### config.mk
export PLATFORM = ihp-sg13g2
export DESIGN_NAME = game_mode_ctrl
export DESIGN_NICKNAME = d
export VERILOG_FILES = /design/src/rtl/game_mode_ctrl.sv
export SDC_FILE = /design/constraint.sdc
export NUM_CORES = 1
export LEC_CHECK = 0
export BUFFER_PORTS_ARGS = -buffer_cell sg13g2_buf_4
export CAP_MARGIN = 20
export CORE_MARGIN = 25
export CORE_UTILIZATION = 51
export DETAILED_ROUTE_END_ITERATION = 7
export HOLD_SLACK_MARGIN = 0.05
export PLACE_DENSITY = 0.8
export SYNTH_ARGS = -nofsm -noshare
export SYNTH_HDL_FRONTEND = slang
export SYNTH_SLANG_ARGS = --single-unit
### constraint.sdc
create_clock -name clk -period 3.1 [get_ports clk]
set_input_delay 0.62 -clock clk [delete_from_list [all_inputs] [get_ports clk]]
set_output_delay 0.62 -clock clk [all_outputs]
set_load 0.05 [all_outputs]
### src/rtl/game_mode_ctrl.sv
`default_nettype none
// =====================================================================
// game_mode_ctrl : debounced menu/launch controller for four game modes
// Build option   : WIN_TALLY_EN adds per-mode win tallies (menu digit 0)
// Revision       : 1.0
// =====================================================================
module game_mode_ctrl #(
  parameter int DEBOUNCE_CYCLES = 1_000_000,
  parameter int GAP_CYCLES      = 16
) (
  input  logic        clk,
  input  logic        reset,
  input  logic        btn_mode_raw,
  input  logic        btn_go_raw,
  input  logic [63:0] mode_led,
  input  logic [79:0] mode_seg,
  input  logic [15:0] mode_dp,
  input  logic [3:0]  mode_win,
  output logic [3:0]  active,
  output logic        btn_go_stop,
  output logic [15:0] led,
  output logic [19:0] seg_data,
  output logic [3:0]  dp_data,
  output logic [1:0]  cur_mode
);

  localparam int C_DB_W  = (DEBOUNCE_CYCLES > 1) ? $clog2(DEBOUNCE_CYCLES) : 1;
  localparam int C_GAP_W = (GAP_CYCLES > 1) ? $clog2(GAP_CYCLES) : 1;

  localparam logic [C_DB_W-1:0]  C_DB_LAST  = C_DB_W'(DEBOUNCE_CYCLES - 1);
  localparam logic [C_DB_W-1:0]  C_DB_ONE   = C_DB_W'(1);
  localparam logic [C_GAP_W-1:0] C_GAP_LAST = C_GAP_W'(GAP_CYCLES - 1);
  localparam logic [C_GAP_W-1:0] C_GAP_ONE  = C_GAP_W'(1);

  localparam logic [4:0]  C_HYPHEN    = 5'd10;
  localparam logic [4:0]  C_BLANK     = 5'd31;
  localparam logic [19:0] C_SEG_RESET = {C_HYPHEN, C_HYPHEN, C_HYPHEN, C_HYPHEN};

  localparam logic [1:0] S_MENU = 2'd0;
  localparam logic [1:0] S_GAP  = 2'd1;
  localparam logic [1:0] S_PLAY = 2'd2;

  logic [1:0]         state_q, state_d;
  logic [1:0]         cur_mode_q, cur_mode_d;
  logic [C_GAP_W-1:0] gap_cnt_q, gap_cnt_d;
  logic [15:0]        led_q, led_d;
  logic [19:0]        seg_q, seg_d;
  logic [3:0]         dp_q, dp_d;

  logic [1:0] w_raw;
  logic [1:0] w_edge;
  logic       w_go_level;
  logic       w_mode_edge;
  logic       w_go_edge;
  logic [4:0] w_mode_num;
  logic [4:0] w_digit0;
  logic [19:0] w_menu_seg;

  assign w_raw = {btn_go_raw, btn_mode_raw};

  // Bit 0 is the mode button, bit 1 the go/stop button.
  for (genvar gi = 0; gi < 2; gi++) begin : g_btn
    logic              sync1_q;
    logic              sync2_q;
    logic              deb_q;
    logic              deb_prev_q;
    logic [C_DB_W-1:0] cnt_q;

    always_ff @(posedge clk or posedge reset) begin
      if (reset) begin
        sync1_q    <= 1'b0;
        sync2_q    <= 1'b0;
        deb_q      <= 1'b0;
        deb_prev_q <= 1'b0;
        cnt_q      <= '0;
      end else begin
        sync1_q    <= w_raw[gi];
        sync2_q    <= sync1_q;
        deb_prev_q <= deb_q;
        if (sync2_q == deb_q) begin
          cnt_q <= '0;
        end else if (cnt_q == C_DB_LAST) begin
          deb_q <= sync2_q;
          cnt_q <= '0;
        end else begin
          cnt_q <= cnt_q + C_DB_ONE;
        end
      end
    end

    assign w_edge[gi] = deb_q & ~deb_prev_q;
  end

  assign w_go_level  = g_btn[1].deb_q;
  assign w_mode_edge = w_edge[0];
  assign w_go_edge   = w_edge[1];

`ifdef WIN_TALLY_EN
  logic [3:0] tally_q [4];
  logic       win_prev_q;
  logic       w_win_rise;

  assign w_win_rise = mode_win[cur_mode_q] & ~win_prev_q;

  // Tallies saturate at 9 so they always fit one decimal digit.
  always_ff @(posedge clk or posedge reset) begin
    if (reset) begin
      win_prev_q <= 1'b0;
      for (int i = 0; i < 4; i++) begin
        tally_q[i] <= 4'd0;
      end
    end else begin
      win_prev_q <= mode_win[cur_mode_q];
      if ((state_q == S_PLAY) && w_win_rise && (tally_q[cur_mode_q] != 4'd9)) begin
        tally_q[cur_mode_q] <= tally_q[cur_mode_q] + 4'd1;
      end
    end
  end

  assign w_digit0 = {1'b0, tally_q[cur_mode_q]};
`else
  logic w_unused_win;
  assign w_unused_win = ^mode_win;
  assign w_digit0     = C_BLANK;
`endif

  assign w_mode_num = {3'b000, cur_mode_q} + 5'd1;
  assign w_menu_seg = {C_HYPHEN, w_mode_num, C_HYPHEN, w_digit0};

  always_comb begin
    state_d    = state_q;
    cur_mode_d = cur_mode_q;
    gap_cnt_d  = gap_cnt_q;
    case (state_q)
      S_MENU: begin
        // Mode press takes priority over a coincident go press.
        if (w_mode_edge) begin
          cur_mode_d = cur_mode_q + 2'd1;
        end else if (w_go_edge) begin
          state_d   = S_GAP;
          gap_cnt_d = '0;
        end
      end
      S_GAP: begin
        if (gap_cnt_q == C_GAP_LAST) begin
          state_d = S_PLAY;
        end else begin
          gap_cnt_d = gap_cnt_q + C_GAP_ONE;
        end
      end
      S_PLAY: begin
        if (w_mode_edge) begin
          state_d = S_MENU;
        end
      end
      default: begin
        state_d = S_MENU;
      end
    endcase
  end

  always_comb begin
    led_d = 16'h0000;
    seg_d = w_menu_seg;
    dp_d  = 4'h0;
    if (state_q == S_PLAY) begin
      led_d = mode_led[{cur_mode_q, 4'b0000} +: 16];
      seg_d = mode_seg[20 * cur_mode_q +: 20];
      dp_d  = mode_dp[{cur_mode_q, 2'b00} +: 4];
    end
  end

  always_ff @(posedge clk or posedge reset) begin
    if (reset) begin
      state_q    <= S_MENU;
      cur_mode_q <= 2'd0;
      gap_cnt_q  <= '0;
      led_q      <= 16'h0000;
      seg_q      <= C_SEG_RESET;
      dp_q       <= 4'h0;
    end else begin
      state_q    <= state_d;
      cur_mode_q <= cur_mode_d;
      gap_cnt_q  <= gap_cnt_d;
      led_q      <= led_d;
      seg_q      <= seg_d;
      dp_q       <= dp_d;
    end
  end

  // Mode blocks are held cleared whenever they are not the running mode.
  assign active      = (state_q == S_PLAY) ? (4'b0001 << cur_mode_q) : 4'b0000;
  assign btn_go_stop = (state_q == S_PLAY) & w_go_level;
  assign led         = led_q;
  assign seg_data    = seg_q;
  assign dp_data     = dp_q;
  assign cur_mode    = cur_mode_q;

endmodule
`default_nettype wire

# --- Word level (Yosys, flattened, before mapping) ---
# Index checks and enable logic that the tools add are counted.
word_totals:
  output_inout_bits: 47
  ff_bits: 96
op_classes:
  addsub: 5
  n_mux: 17
  eq_ne: 12
  n_mul: 1
  shift: 4
  reduce_logical: 7
  n_bitwise: 7
op_table:
  columns: ["operator", "n"]
  rows:
  - ["$mux W20", 5]
  - ["$shiftx A80 B8 Y20", 1]
  - ["$shiftx A64 B7 Y16", 1]
  - ["$add A20 B1 Y20 const B", 2]
  - ["$eq A20 B20 Y1 const B", 2]
  - ["$mux W4", 5]
  - ["$mux W16", 1]
  - ["$shiftx A16 B5 Y4", 1]
  - ["$ne A2 B2 Y1 const B", 5]
  - ["$mux W2", 4]
  - ["$pmux W4 S2", 1]
  - ["$reduce_and A4 Y1", 2]
  - ["$pmux W2 S3", 1]
  - ["$reduce_and A2 Y1", 3]
  - ["$mul A3 B2 Y5 const A", 1]
  - ["$add A4 B1 Y4 const B", 1]
  - ["$eq A4 B4 Y1 const B", 1]
  - ["$not A1 Y1", 4]
  - ["$shl A1 B2 Y4 const A", 1]
  - ["$add A2 B1 Y3 const B", 1]
  - ["$and A1 B1 Y1", 3]
  - ["$add A2 B1 Y2 const B", 1]
  - ["$eq A1 B1 Y1", 2]
  - ["$eq A2 B1 Y1 const B", 1]
  - ["other kinds (3)", 3]

# --- Logic depth before layout (Yosys ltp) ---
# Gate-level depths: netlist of the first run.
logic_depth:
  depth_word: 5
  mapped_depth: 7

# --- Worst setup path after synthesis of the first run ---
# Ideal clock, no wire load.
synth_path:
  path_type: "reg-to-output"
  startpoint: "reg cur_mode_q[0], in the netlist cur_mode[0]"
  endpoint: "out active[1]"
  path_buffers: 2
  path_stages_with_launch: 5
  slack_ps: 1124
  required_ps: 2480
  arrival_ps: 1356
  cell_sequence: "dfrbpq_1 > buf_2 > buf_2 > inv_1 > nor3_1"
synth_via:
  elab_chain_len: 2
synth_lines:
  columns: ["item", "line", "rtl"]
  rows:
  - ["start: declaration", "44", "logic [1:0] cur_mode_q, cur_mode_d;"]
  - ["start signal: assignment", "183", "cur_mode_q <= cur_mode_d;"]
  - ["$shl A1 B2 Y4", "192", "assign active = (state_q == S_PLAY) ? (4'b0001 << cur_mode_q) : 4'b0000;"]
  - ["$mux W4", "192", null]
  - ["end: declaration", "19", "output logic [3:0] active,"]
# Every way passes these cells.

# --- Worst setup path after layout of the first run ---
layout_path:
  startpoint: "reg state_q[1]"
  endpoint: "out active[3]"
layout_via:
  elab_chain_len: 2
layout_lines:
  columns: ["item", "line", "rtl"]
  rows:
  - ["start: declaration", "43", "logic [1:0] state_q, state_d;"]
  - ["start signal: assignment", "182", "state_q <= state_d;"]
  - ["$eq A2 B2 Y1", "192", null]
  - ["$mux W4", "192", null]
# Every way passes these cells.

==> qor.csv, run 1 <==
metric,value,unit
area grow syn2layout,37.4,%
Fmax,0.504,GHz
Sw Pwr,0.331,mW
DP Area,12100,um2
die width,184,um
worst path required time,2.48,ns
worst rel slew slack,84.1,%
Routed WL per cell,34.8,um
failing checks,max-fanout violations,
IO Port Bufs,210,
Sw Ratio,13.2,%
Worst Path Max Fanout,8,
Max Slew Vio Count,0,
final setup violation count,0,
number of iterations in the first detailed-routing pass,4,
Final Cycle Share,64.1,%
number of global-route vias before repair,4418,
reg2reg path depth,5,
Clock Power Share,26.6,%
"most common cell after layout, fill and taps aside",buf_4,
outcome,"finished, violations left",
Placer Congestion,0.656,
area of the multi-input gates,3970,um2
wire length of the first global-routing pass,33900,um
Power Density,201,nW/um2
worst hold path depth,0,
"delay-heaviest family, CP",simple AND/OR/NAND/NOR gates,
Final HPWL DP,20000,um
critical path class,flip-flop to output port,
CP endpoint kind,output port,
FF-to-FF Start,cur_mode[0]$_DFFE_PP0P_,
Levels on crit path,5,
Worst IR Drop VDD,5.21,mV
combinational cell fraction of total power,6.8,%
setup_tns,0,ns
critical path buffer and inverter count,2,
share of cells above drive strength 1,33.9,%
post-route clock skew,0.00371,ns
fill count,693,
largest net degree at the start of global routing,17,
Rows,34,
DRC violations left,0,
root buffer cell,buf_4,
Avg Inst Size Synth,20.7,um2
CP startpoint kind,flip-flop,
synthesized instance count,441,
Min-Delay Path Class,flip-flop to flip-flop,
Synth area leaders,"dfrbpq_1, mux4_1, and2_1, nor2_1, xnor2_1",
Cell Int Power,2.18,mW
post-layout util,73.3,%
Die Y,184,um
Final ANT Viol Nets,0,
CP max stage delay,0.26,ns
tap cells,0,
# hold bufs at CTS,0,
vias per inst,6.12,
H-tree depth,4,
worst hold start,g_btn[1].sync1_q$_DFF_PP0_,
Clock Path Buffers,2,
P_leak,400,nW
ANT cells,0,
gr usage total,9.37,%
"Arr. time, crit path",1.37,ns
die area,33700,um2
initial antenna violation count,0,
sequential area share after synthesis,51.6,%
Post-CTS Resized,0,
post-route cell area,12500,um2
Num CTS Buffers,17,
"Cell Area, Synth",9110,um2
Worst Tran Pin Value,0.400,ns
Initial Utilization,53.3,%
clk sink count,96,
Vias,4114,
Routed WL,23400,um
"area leader, netlist",dfrbpq_1,
Hold Fails Final Rpt,0,
most frequent cells in the layout,"buf_4, dfrbpq_1, buf_1, nor2_1, mux4_1",
NumNets Final,842,
min Tclk post-route,1.99,ns
Synth top area share,51.6,%
Flop pwr share,66.7,%
Critical Path Slowest Stage Cell,nor2b_1,
CTS tree,built,
postcts setup bufs,0,
post-synth cell types,30,
#FFs+latches synth,96,
RSZ-0062 raised after global routing,no,
clk slew on worst S/H paths,0.03,ns
core box area,17100,um2
RR Endpoint,seg_data[5]$_DFF_PP0_,
io pins,215,
CP cell instances,nor2b_1 > buf_1 > nand2_1 > nor2_1 > buf_4,
Worst Hold Endpoint,g_btn[1].sync2_q$_DFF_PP0_,
First DRT Iteration DRCs,225,
later-pin clock latency in the skew report,0.33,ns
Synthesized Nets,609,
max-fanout violation count,1,
Final WS setup,1.11,ns
max-cap violations,0,
synth warn,1,
Sequential Area,4700,um2
pre-CTS setup slack,1.41,ns
gr ovfl total,0,
r2r setup slk,1.47,ns
flip-flops by register name, indices dropped and copies added, names as in the netlist:
name,cells
led,16
g_btn.deb_q,2
cur_mode,2
g_btn.sync2_q,2
seg_data,20
dp_data,4
g_btn.cnt_q,40
g_btn.deb_prev_q,2
gap_cnt_q,4
g_btn.sync1_q,2
state_q,2
how the worst max path moves through the flow:
| stage | slack (ns) | end | from |
|---|---|---|---|
| floorplan | 0.62 | cur_mode[0]$_DFFE_PP0P_ | reset |
| global placement | 1.43 | led[8]$_DFF_PP0_ | reset |
| detailed placement | 1.41 | led[13]$_DFF_PP0_ | reset |
| CTS | 1.11 | active[2] | state_q[1]$_DFFE_PP0P_ |
| global route | 0.96 | active[2] | state_q[1]$_DFFE_PP0P_ |
| finish | 1.11 | active[3] | state_q[1]$_DFFE_PP0P_ |
area by class of cell:
type	count	share of cell area [%]
Sequential cell	96	37.6
Clock buffer	17	3.13
Multi-Input combinational cell	288	31.7
Inverter	21	0.913
Timing Repair Buffer	250	26.7
cell families after synthesis:
logic type	after synthesis	share of synthesized area (%)
simple gates	175	18.0
flops	96	51.6
buf+inv	57	4.78
compound gates	43	4.62
mux	42	16.5
xor+xnor	28	4.46
routing by layer:
layer	GRT usage, %	vias to the layer above	wire length, um
Metal1	-	2146	-
Metal3	16.3	79	11500
Metal5	0	-	45
Metal4	0	8	270
Metal2	21.7	1881	11500
through the flow:
step / total power, mW / hold slack, ns / std cells
after floorplan: 1.74 / 0.184 / 441
after global placement: 1.86 / 0.186 / 655
after detailed placement: 1.86 / 0.184 / 655
after CTS: 2.53 / 0.194 / 672
after global routing: 2.58 / 0.197 / 672
final: 2.51 / 0.194 / 672
power by group through the flow:
stage	sequential, mW	clock, mW	combinational, mW
global route	1.67	0.729	0.180
floorplan	1.70	0	0.0466
detailed placement	1.69	0	0.169
CTS	1.67	0.686	0.170
global placement	1.69	0	0.164
finish	1.68	0.668	0.170
cells in the mapped netlist:
library cell	instances
buf_2	6
a21o_1	1
nor3_1	9
nand2b_1	8
o21ai_1	21
or4_1	2
or2_1	2
a221oi_1	4
buf_1	27
nor4_2	1
a21oi_1	14
nand3_1	13
and2_1	33
and4_1	4
nand3b_1	3
dfrbpq_1	96
xor2_1	13
nor2b_1	4
nand4_1	18
a22oi_1	3
and3_1	5
or3_1	11
nand2_1	18
inv_1	21
xnor2_1	15
mux4_1	37
buf_8	3
mux2_1	5
nor4_1	6
nor2_1	38
No activity file was read; power rests on OpenSTA's default activity.
==> run 2, diff against run 1 <==
--- a/config.mk
+++ b/config.mk
@@ -8,10 +8,10 @@
 export BUFFER_PORTS_ARGS = -buffer_cell sg13g2_buf_4
 export CAP_MARGIN = 20
 export CORE_MARGIN = 25
-export CORE_UTILIZATION = 51
+export CORE_UTILIZATION = 46
 export DETAILED_ROUTE_END_ITERATION = 7
 export HOLD_SLACK_MARGIN = 0.05
-export PLACE_DENSITY = 0.8
+export PLACE_DENSITY = 0.76
 export SYNTH_ARGS = -nofsm -noshare
 export SYNTH_HDL_FRONTEND = slang
 export SYNTH_SLANG_ARGS = --single-unit
==> constraint.sdc (replaced) <==
create_clock -name clk -period 1.79 [get_ports clk]
set_input_delay 0.358 -clock clk [delete_from_list [all_inputs] [get_ports clk]]
set_output_delay 0.358 -clock clk [all_outputs]
set_load 0.05 [all_outputs]
==> run 2 against run 1 <==
Against the previous run: the flow still finishes with violations (max-fanout violations); clock skew grew 0.0013 ns; register-to-register slack got worse by 1.1 ns; sequential power up 73%; global-route usage is 0.70 points lower; first-iteration DRC count increased by 13%; worst hold slack worse by 0.041 ns; combinational power up 74%; sequential share of layout area decreased by 1.2 points; non-clock buffer count increased by 4; critical endpoint unchanged; setup slack lost 0.82 ns; utilization is 5.5 points lower; final area rose by 3.2%.
==> qor.csv, run 2 (same netlist as run 1, synthesis figures left out) <==
metric,value,unit,change
outcome,"finished, violations left",,
failing checks,max-fanout violations,,
First DRT Iteration DRCs,254,,+13%
max-cap violations,0,,unchanged
NumNets Final,846,,+0.48%
Worst Tran Pin Value,0.418,ns,+0.0178 ns
min Tclk post-route,1.49,ns,
pre-CTS setup slack,0.391,ns,-1.02 ns
io pins,215,,unchanged
Final HPWL DP,20000,um,-0.15%
later-pin clock latency in the skew report,0.30,ns,-0.03 ns
Placer Congestion,0.658,,+0.29%
H-tree depth,4,,unchanged
gr ovfl total,0,,unchanged
setup_tns,0,ns,unchanged
"delay-heaviest family, CP",simple AND/OR/NAND/NOR gates,,
max-fanout violation count,1,,unchanged
final setup violation count,0,,unchanged
Top reg by flops,g_btn.cnt_q,,
number of iterations in the first detailed-routing pass,5,,+1
die width,191,um,+3.9%
critical path class,flip-flop to output port,,
# hold bufs at CTS,0,,unchanged
CP max stage delay,0.27,ns,about the same
Cell Int Power,4.45,mW,+100%
clk sink count,96,,unchanged
Initial Utilization,47.8,%,-5.5 points
worst path required time,1.43,ns,-1.05 ns
Worst IR Drop VDD,7.77,mV,+49%
Die Y,191,um,+3.9%
Clock Path Buffers,2,,unchanged
Flop pwr share,56.6,%,-10 points
CTS tree,built,,
Critical Path Slowest Stage Cell,nor2b_1,,
max reg flops,40,,unchanged
CP endpoint kind,output port,,
Routed WL,23400,um,+0.24%
DRC violations left,0,,unchanged
number of global-route vias before repair,4477,,+1.3%
Vias,4112,,-0.049%
Max Slew Vio Count,0,,unchanged
root buffer cell,buf_8,,
"Arr. time, crit path",1.13,ns,-0.24 ns
Final WS setup,0.299,ns,-0.815 ns
tap cells,0,,unchanged
Final Cycle Share,83.3,%,
die area,36400,um2,+7.9%
Worst Path Max Fanout,5,,-3
Routed WL per cell,34.7,um,-0.35%
share of cells above drive strength 1,34.6,%,+0.69 points
clk slew on worst S/H paths,0.03,ns,about the same
critical path buffer and inverter count,1,,-1
postcts setup bufs,0,,unchanged
Clock Power Share,37.7,%,+11 points
Sw Pwr,0.693,mW,+110%
most frequent cells in the layout,"buf_4, dfrbpq_1, buf_1, nor2_1, mux4_1",,
IO Port Bufs,210,,unchanged
Rows,36,,+5.9%
wire length of the first global-routing pass,34400,um,+1.3%
initial antenna violation count,0,,unchanged
"most common cell after layout, fill and taps aside",buf_4,,
RSZ-0062 raised after global routing,no,,
CP cell instances,nor2b_1 > nand2_1 > nor2_1 > buf_4,,
Sw Ratio,13.5,%,+0.31 points
ANT cells,0,,unchanged
core box area,19100,um2,+12%
area grow syn2layout,41.8,%,
worst rel slew slack,83.3,%,-0.71 points
Hold Fails Final Rpt,0,,unchanged
Post-CTS Resized,0,,unchanged
CP startpoint kind,flip-flop,,
combinational cell fraction of total power,5.7,%,-1.1 points
post-route clock skew,0.00504,ns,+0.00132 ns
P_leak,499,nW,+25%
gr usage total,8.66,%,-0.70 points
Min-Delay Path Class,input port to flip-flop,,
Num CTS Buffers,17,,unchanged
Power Density,398,nW/um2,+98%
Final ANT Viol Nets,0,,unchanged
vias per inst,6.08,,-0.64%
Fmax,0.671,GHz,
largest net degree at the start of global routing,17,,unchanged
[run 2: cell types whose count changed in the layout (fill, tap and decap cells not counted)]
cell | previous run | this run
inv_1 | 21 | 20
buf_2 | 0 | 4
inv_2 | 0 | 1
buf_16 | 0 | 16
buf_1 | 40 | 39
buf_8 | 16 | 1
[run 2: layer usage]
metal | routed length, um | global-route usage [%] | vias to the layer above
Metal5 | 11 | 0 | -
Metal4 | 388 | 0.0245 | 4
Metal3 | 11200 | 14.7 | 94
Metal2 | 11800 | 20.5 | 1862
Metal1 | - | - | 2152
[run 2: final timing paths]
kind,from,end,slack [ns],depth (start not counted)
worst max register to register,g_btn[0].cnt_q[0]$_DFF_PP0_,g_btn[0].deb_q$_DFFE_PP0P_,0.36,4
worst min-delay path,btn_go_raw,g_btn[1].sync1_q$_DFF_PP0_,0.15,1
worst min register to register,g_btn[0].sync1_q$_DFF_PP0_,g_btn[0].sync2_q$_DFF_PP0_,0.20,0
worst max-delay path,state_q[1]$_DFFE_PP0P_,active[3],0.30,4
min in group asynchronous,reset,g_btn[0].cnt_q[18]$_DFF_PP0_,0.33,2
max in group asynchronous,reset,g_btn[1].cnt_q[5]$_DFF_PP0_,0.93,4
[run 2: area by class of cell]
type                       instances  area, um2
fill                             859       6150
sequential                        96       4700
multi-input combinational        288       3970
timing repair buffer             254       3380
clock buffer                      17        749
inverter                          21        116
[run 2: per-stage QoR]
stage	instance area (um2)	power (mW)	hold WS (ns)	util (%)	std cells
5_1_grt	12900	5.26	0.133	67.8	676
4_1_cts	12900	5.17	0.144	67.8	676
2_1_floorplan	9110	3.01	0.184	-	441
3_3_place_gp	12200	3.22	0.188	63.8	659
3_5_place_dp	12200	3.23	0.190	63.8	659
6_report	12900	5.14	0.153	67.8	676
[run 2: power by group through the flow]
stage | clock network [mW] | logic, mW | registers (mW)
after CTS | 1.97 | 0.297 | 2.91
after global routing | 2.03 | 0.314 | 2.91
after global placement | 0 | 0.286 | 2.93
final | 1.94 | 0.295 | 2.91
after detailed placement | 0 | 0.295 | 2.93
after floorplan | 0 | 0.0808 | 2.93
==> run 3, diff against run 2 <==
==> constraint.sdc (replaced) <==
create_clock -name clk -period 1.2 [get_ports clk]
set_input_delay 0.24 -clock clk [delete_from_list [all_inputs] [get_ports clk]]
set_output_delay 0.24 -clock clk [all_outputs]
set_load 0.05 [all_outputs]
==> run 3 against run 2 <==
Against the previous run: register-to-register slack worse by 0.34 ns; clock power grew 60%; wire length is 4.7% higher; sequential cell count unchanged; utilization up 3.5 points; final area increased by 5.2%; cell count increased by 9.3%; non-clock buffer count up 48; first-iteration DRC count up 16%; the run still ends with max-fanout violations unresolved; critical path depth increased by 1; critical path type is now flip-flop to flip-flop.
==> qor.csv, run 3 (same netlist as run 1, synthesis figures left out) <==
metric,value,unit,change
Power Density,581,nW/um2,+46%
worst path required time,1.34,ns,-0.09 ns
"most common cell after layout, fill and taps aside",buf_4,,
WL Metal4,260,um,-33%
largest net degree at the start of global routing,17,,unchanged
wire length of the first global-routing pass,36000,um,+4.8%
final setup violation count,0,,unchanged
root buffer cell,buf_8,,
wl on Metal2,12600,um,+7.0%
DRC violations left,0,,unchanged
share of cells above drive strength 1,36.0,%,+1.4 points
vias per inst,5.86,,-3.7%
max-cap violations,0,,unchanged
Max Slew Vio Count,0,,unchanged
most frequent cells in the layout,"buf_4, dfrbpq_1, buf_1, mux4_1, nor2_1",,
Rows,36,,unchanged
NumNets Final,894,,+5.7%
First DRT Iteration DRCs,294,,+16%
RSZ-0062 raised after global routing,yes,,
clk sink count,96,,unchanged
setup_tns,0,ns,unchanged
Worst Path Max Fanout,8,,+3
number of iterations in the first detailed-routing pass,4,,-1
clk slew on worst S/H paths,0.03,ns,about the same
Num CTS Buffers,17,,unchanged
max reg flops,40,,unchanged
CP startpoint kind,flip-flop,,
number of global-route vias before repair,4697,,+4.9%
Initial Utilization,47.8,%,unchanged
max-fanout violation count,1,,unchanged
failing checks,max-fanout violations,,
"non-filler cells, final",739,,+9.3%
Worst IR Drop VDD,8.58,mV,+10%
io pins,215,,unchanged
CTS tree,built,,
Tot Pwr,7.90,mW,+54%
Clock Path Buffers,2,,unchanged
Routed WL per cell,33.2,um,-4.2%
initial antenna violation count,0,,unchanged
area grow syn2layout,49.2,%,
Final HPWL DP,20400,um,+2.2%
P_leak,476,nW,-4.6%
Final WS setup,0.0203,ns,-0.279 ns
Hold Fails Final Rpt,0,,unchanged
H-tree depth,4,,unchanged
Final Cycle Share,98.3,%,
core box area,19100,um2,unchanged
die width,191,um,unchanged
tap cells,0,,unchanged
Worst Tran Pin Value,0.301,ns,-0.116 ns
Placed Cells,685,,+3.9%
Placer Congestion,0.645,,-2.0%
worst rel slew slack,88.0,%,+4.6 points
routed wl Metal3,11700,um,+3.8%
critical path class,flip-flop to flip-flop,,
Min-Delay Path Class,input port to asynchronous set/reset pin,,
post-route clock skew,0.00684,ns,+0.00180 ns
IO Port Bufs,210,,unchanged
Top reg by flops,g_btn.cnt_q,,
die area,36400,um2,unchanged
gr usage total,9.05,%,+0.38 points
gr ovfl total,0,,unchanged
outcome,"finished, violations left",,
Fmax,0.848,GHz,
"Arr. time, crit path",1.32,ns,+0.19 ns
later-pin clock latency in the skew report,0.29,ns,about the same
ANT cells,0,,unchanged
min Tclk post-route,1.18,ns,
Routed WL,24500,um,+4.7%
Final ANT Viol Nets,0,,unchanged
Vias,4328,,+5.3%
Die Y,191,um,unchanged
CP endpoint kind,flip-flop,,
pre-CTS setup slack,-0.0152,ns,-0.406 ns
==> run 3: worst max-delay path, cell delays in order (launching register included) <==
cell	delay (ns)
dfrbpq_1	0.19
nand4_1	0.18
or4_1	0.24
buf_4	0.10
or3_1	0.16
a221oi_1	0.16
==> run 3: routing by layer <==
metal	track usage, %	vias to the layer above	share of wire, %
Metal3	15.2	67	48
Metal1	-	2281	-
Metal5	0	-	0
Metal4	0	0	1.1
Metal2	21.6	1980	51
==> run 3: cell type report <==
class / instances / area [um2]
Fill cell: 800 / 5480
Clock buffer: 32 / 858
Inverter: 21 / 122
Multi-Input combinational cell: 288 / 4010
Sequential cell: 96 / 4720
Timing Repair Buffer: 302 / 3880
==> run 3: power breakdown <==
part           total [mW]  internal [mW]  switching, mW
registers            4.33           4.32         0.0123
clock network        3.10           2.13          0.971
logic               0.461          0.330          0.130
total                7.90           6.79           1.11
==> run 3: path summary, 6_finish.rpt <==
check                      cells after the start  slack, ns                   startpoint                            to
hold reg to reg                                0       0.21   g_btn[0].sync1_q$_DFF_PP0_    g_btn[0].sync2_q$_DFF_PP0_
min in group clk                               3       0.20                 mode_seg[10]        seg_data[10]$_DFF_PP0_
setup / recovery                               5       0.02  g_btn[0].cnt_q[9]$_DFF_PP0_  g_btn[0].cnt_q[16]$_DFF_PP0_
setup reg to reg                               5       0.02  g_btn[0].cnt_q[9]$_DFF_PP0_  g_btn[0].cnt_q[16]$_DFF_PP0_
hold / removal                                 2       0.16                        reset    g_btn[0].deb_q$_DFFE_PP0P_
max in group asynchronous                      4       0.59                        reset         seg_data[4]$_DFF_PP0_
==> run 3: metrics by stage <==
| stage | area (um2) | hold slack, ns | utilization, % |
|---|---|---|---|
| 3_3_place_gp | 12400 | 0.184 | 65.2 |
| 5_1_grt | 13600 | 0.149 | 71.2 |
| 2_1_floorplan | 9160 | 0.184 | - |
| 3_5_place_dp | 12400 | 0.184 | 65.2 |
| 6_report | 13600 | 0.161 | 71.2 |
| 4_1_cts | 13400 | 0.148 | 70.3 |
==> run 3: repair_timing <==
item                                    CTS  global route
endpoints found under the hold margin     2             0
pin swaps                                 1            15
resized for setup                         6            19
setup buffers                             7            13
hold buffers                              2             0
endpoints found under the setup margin   11            29
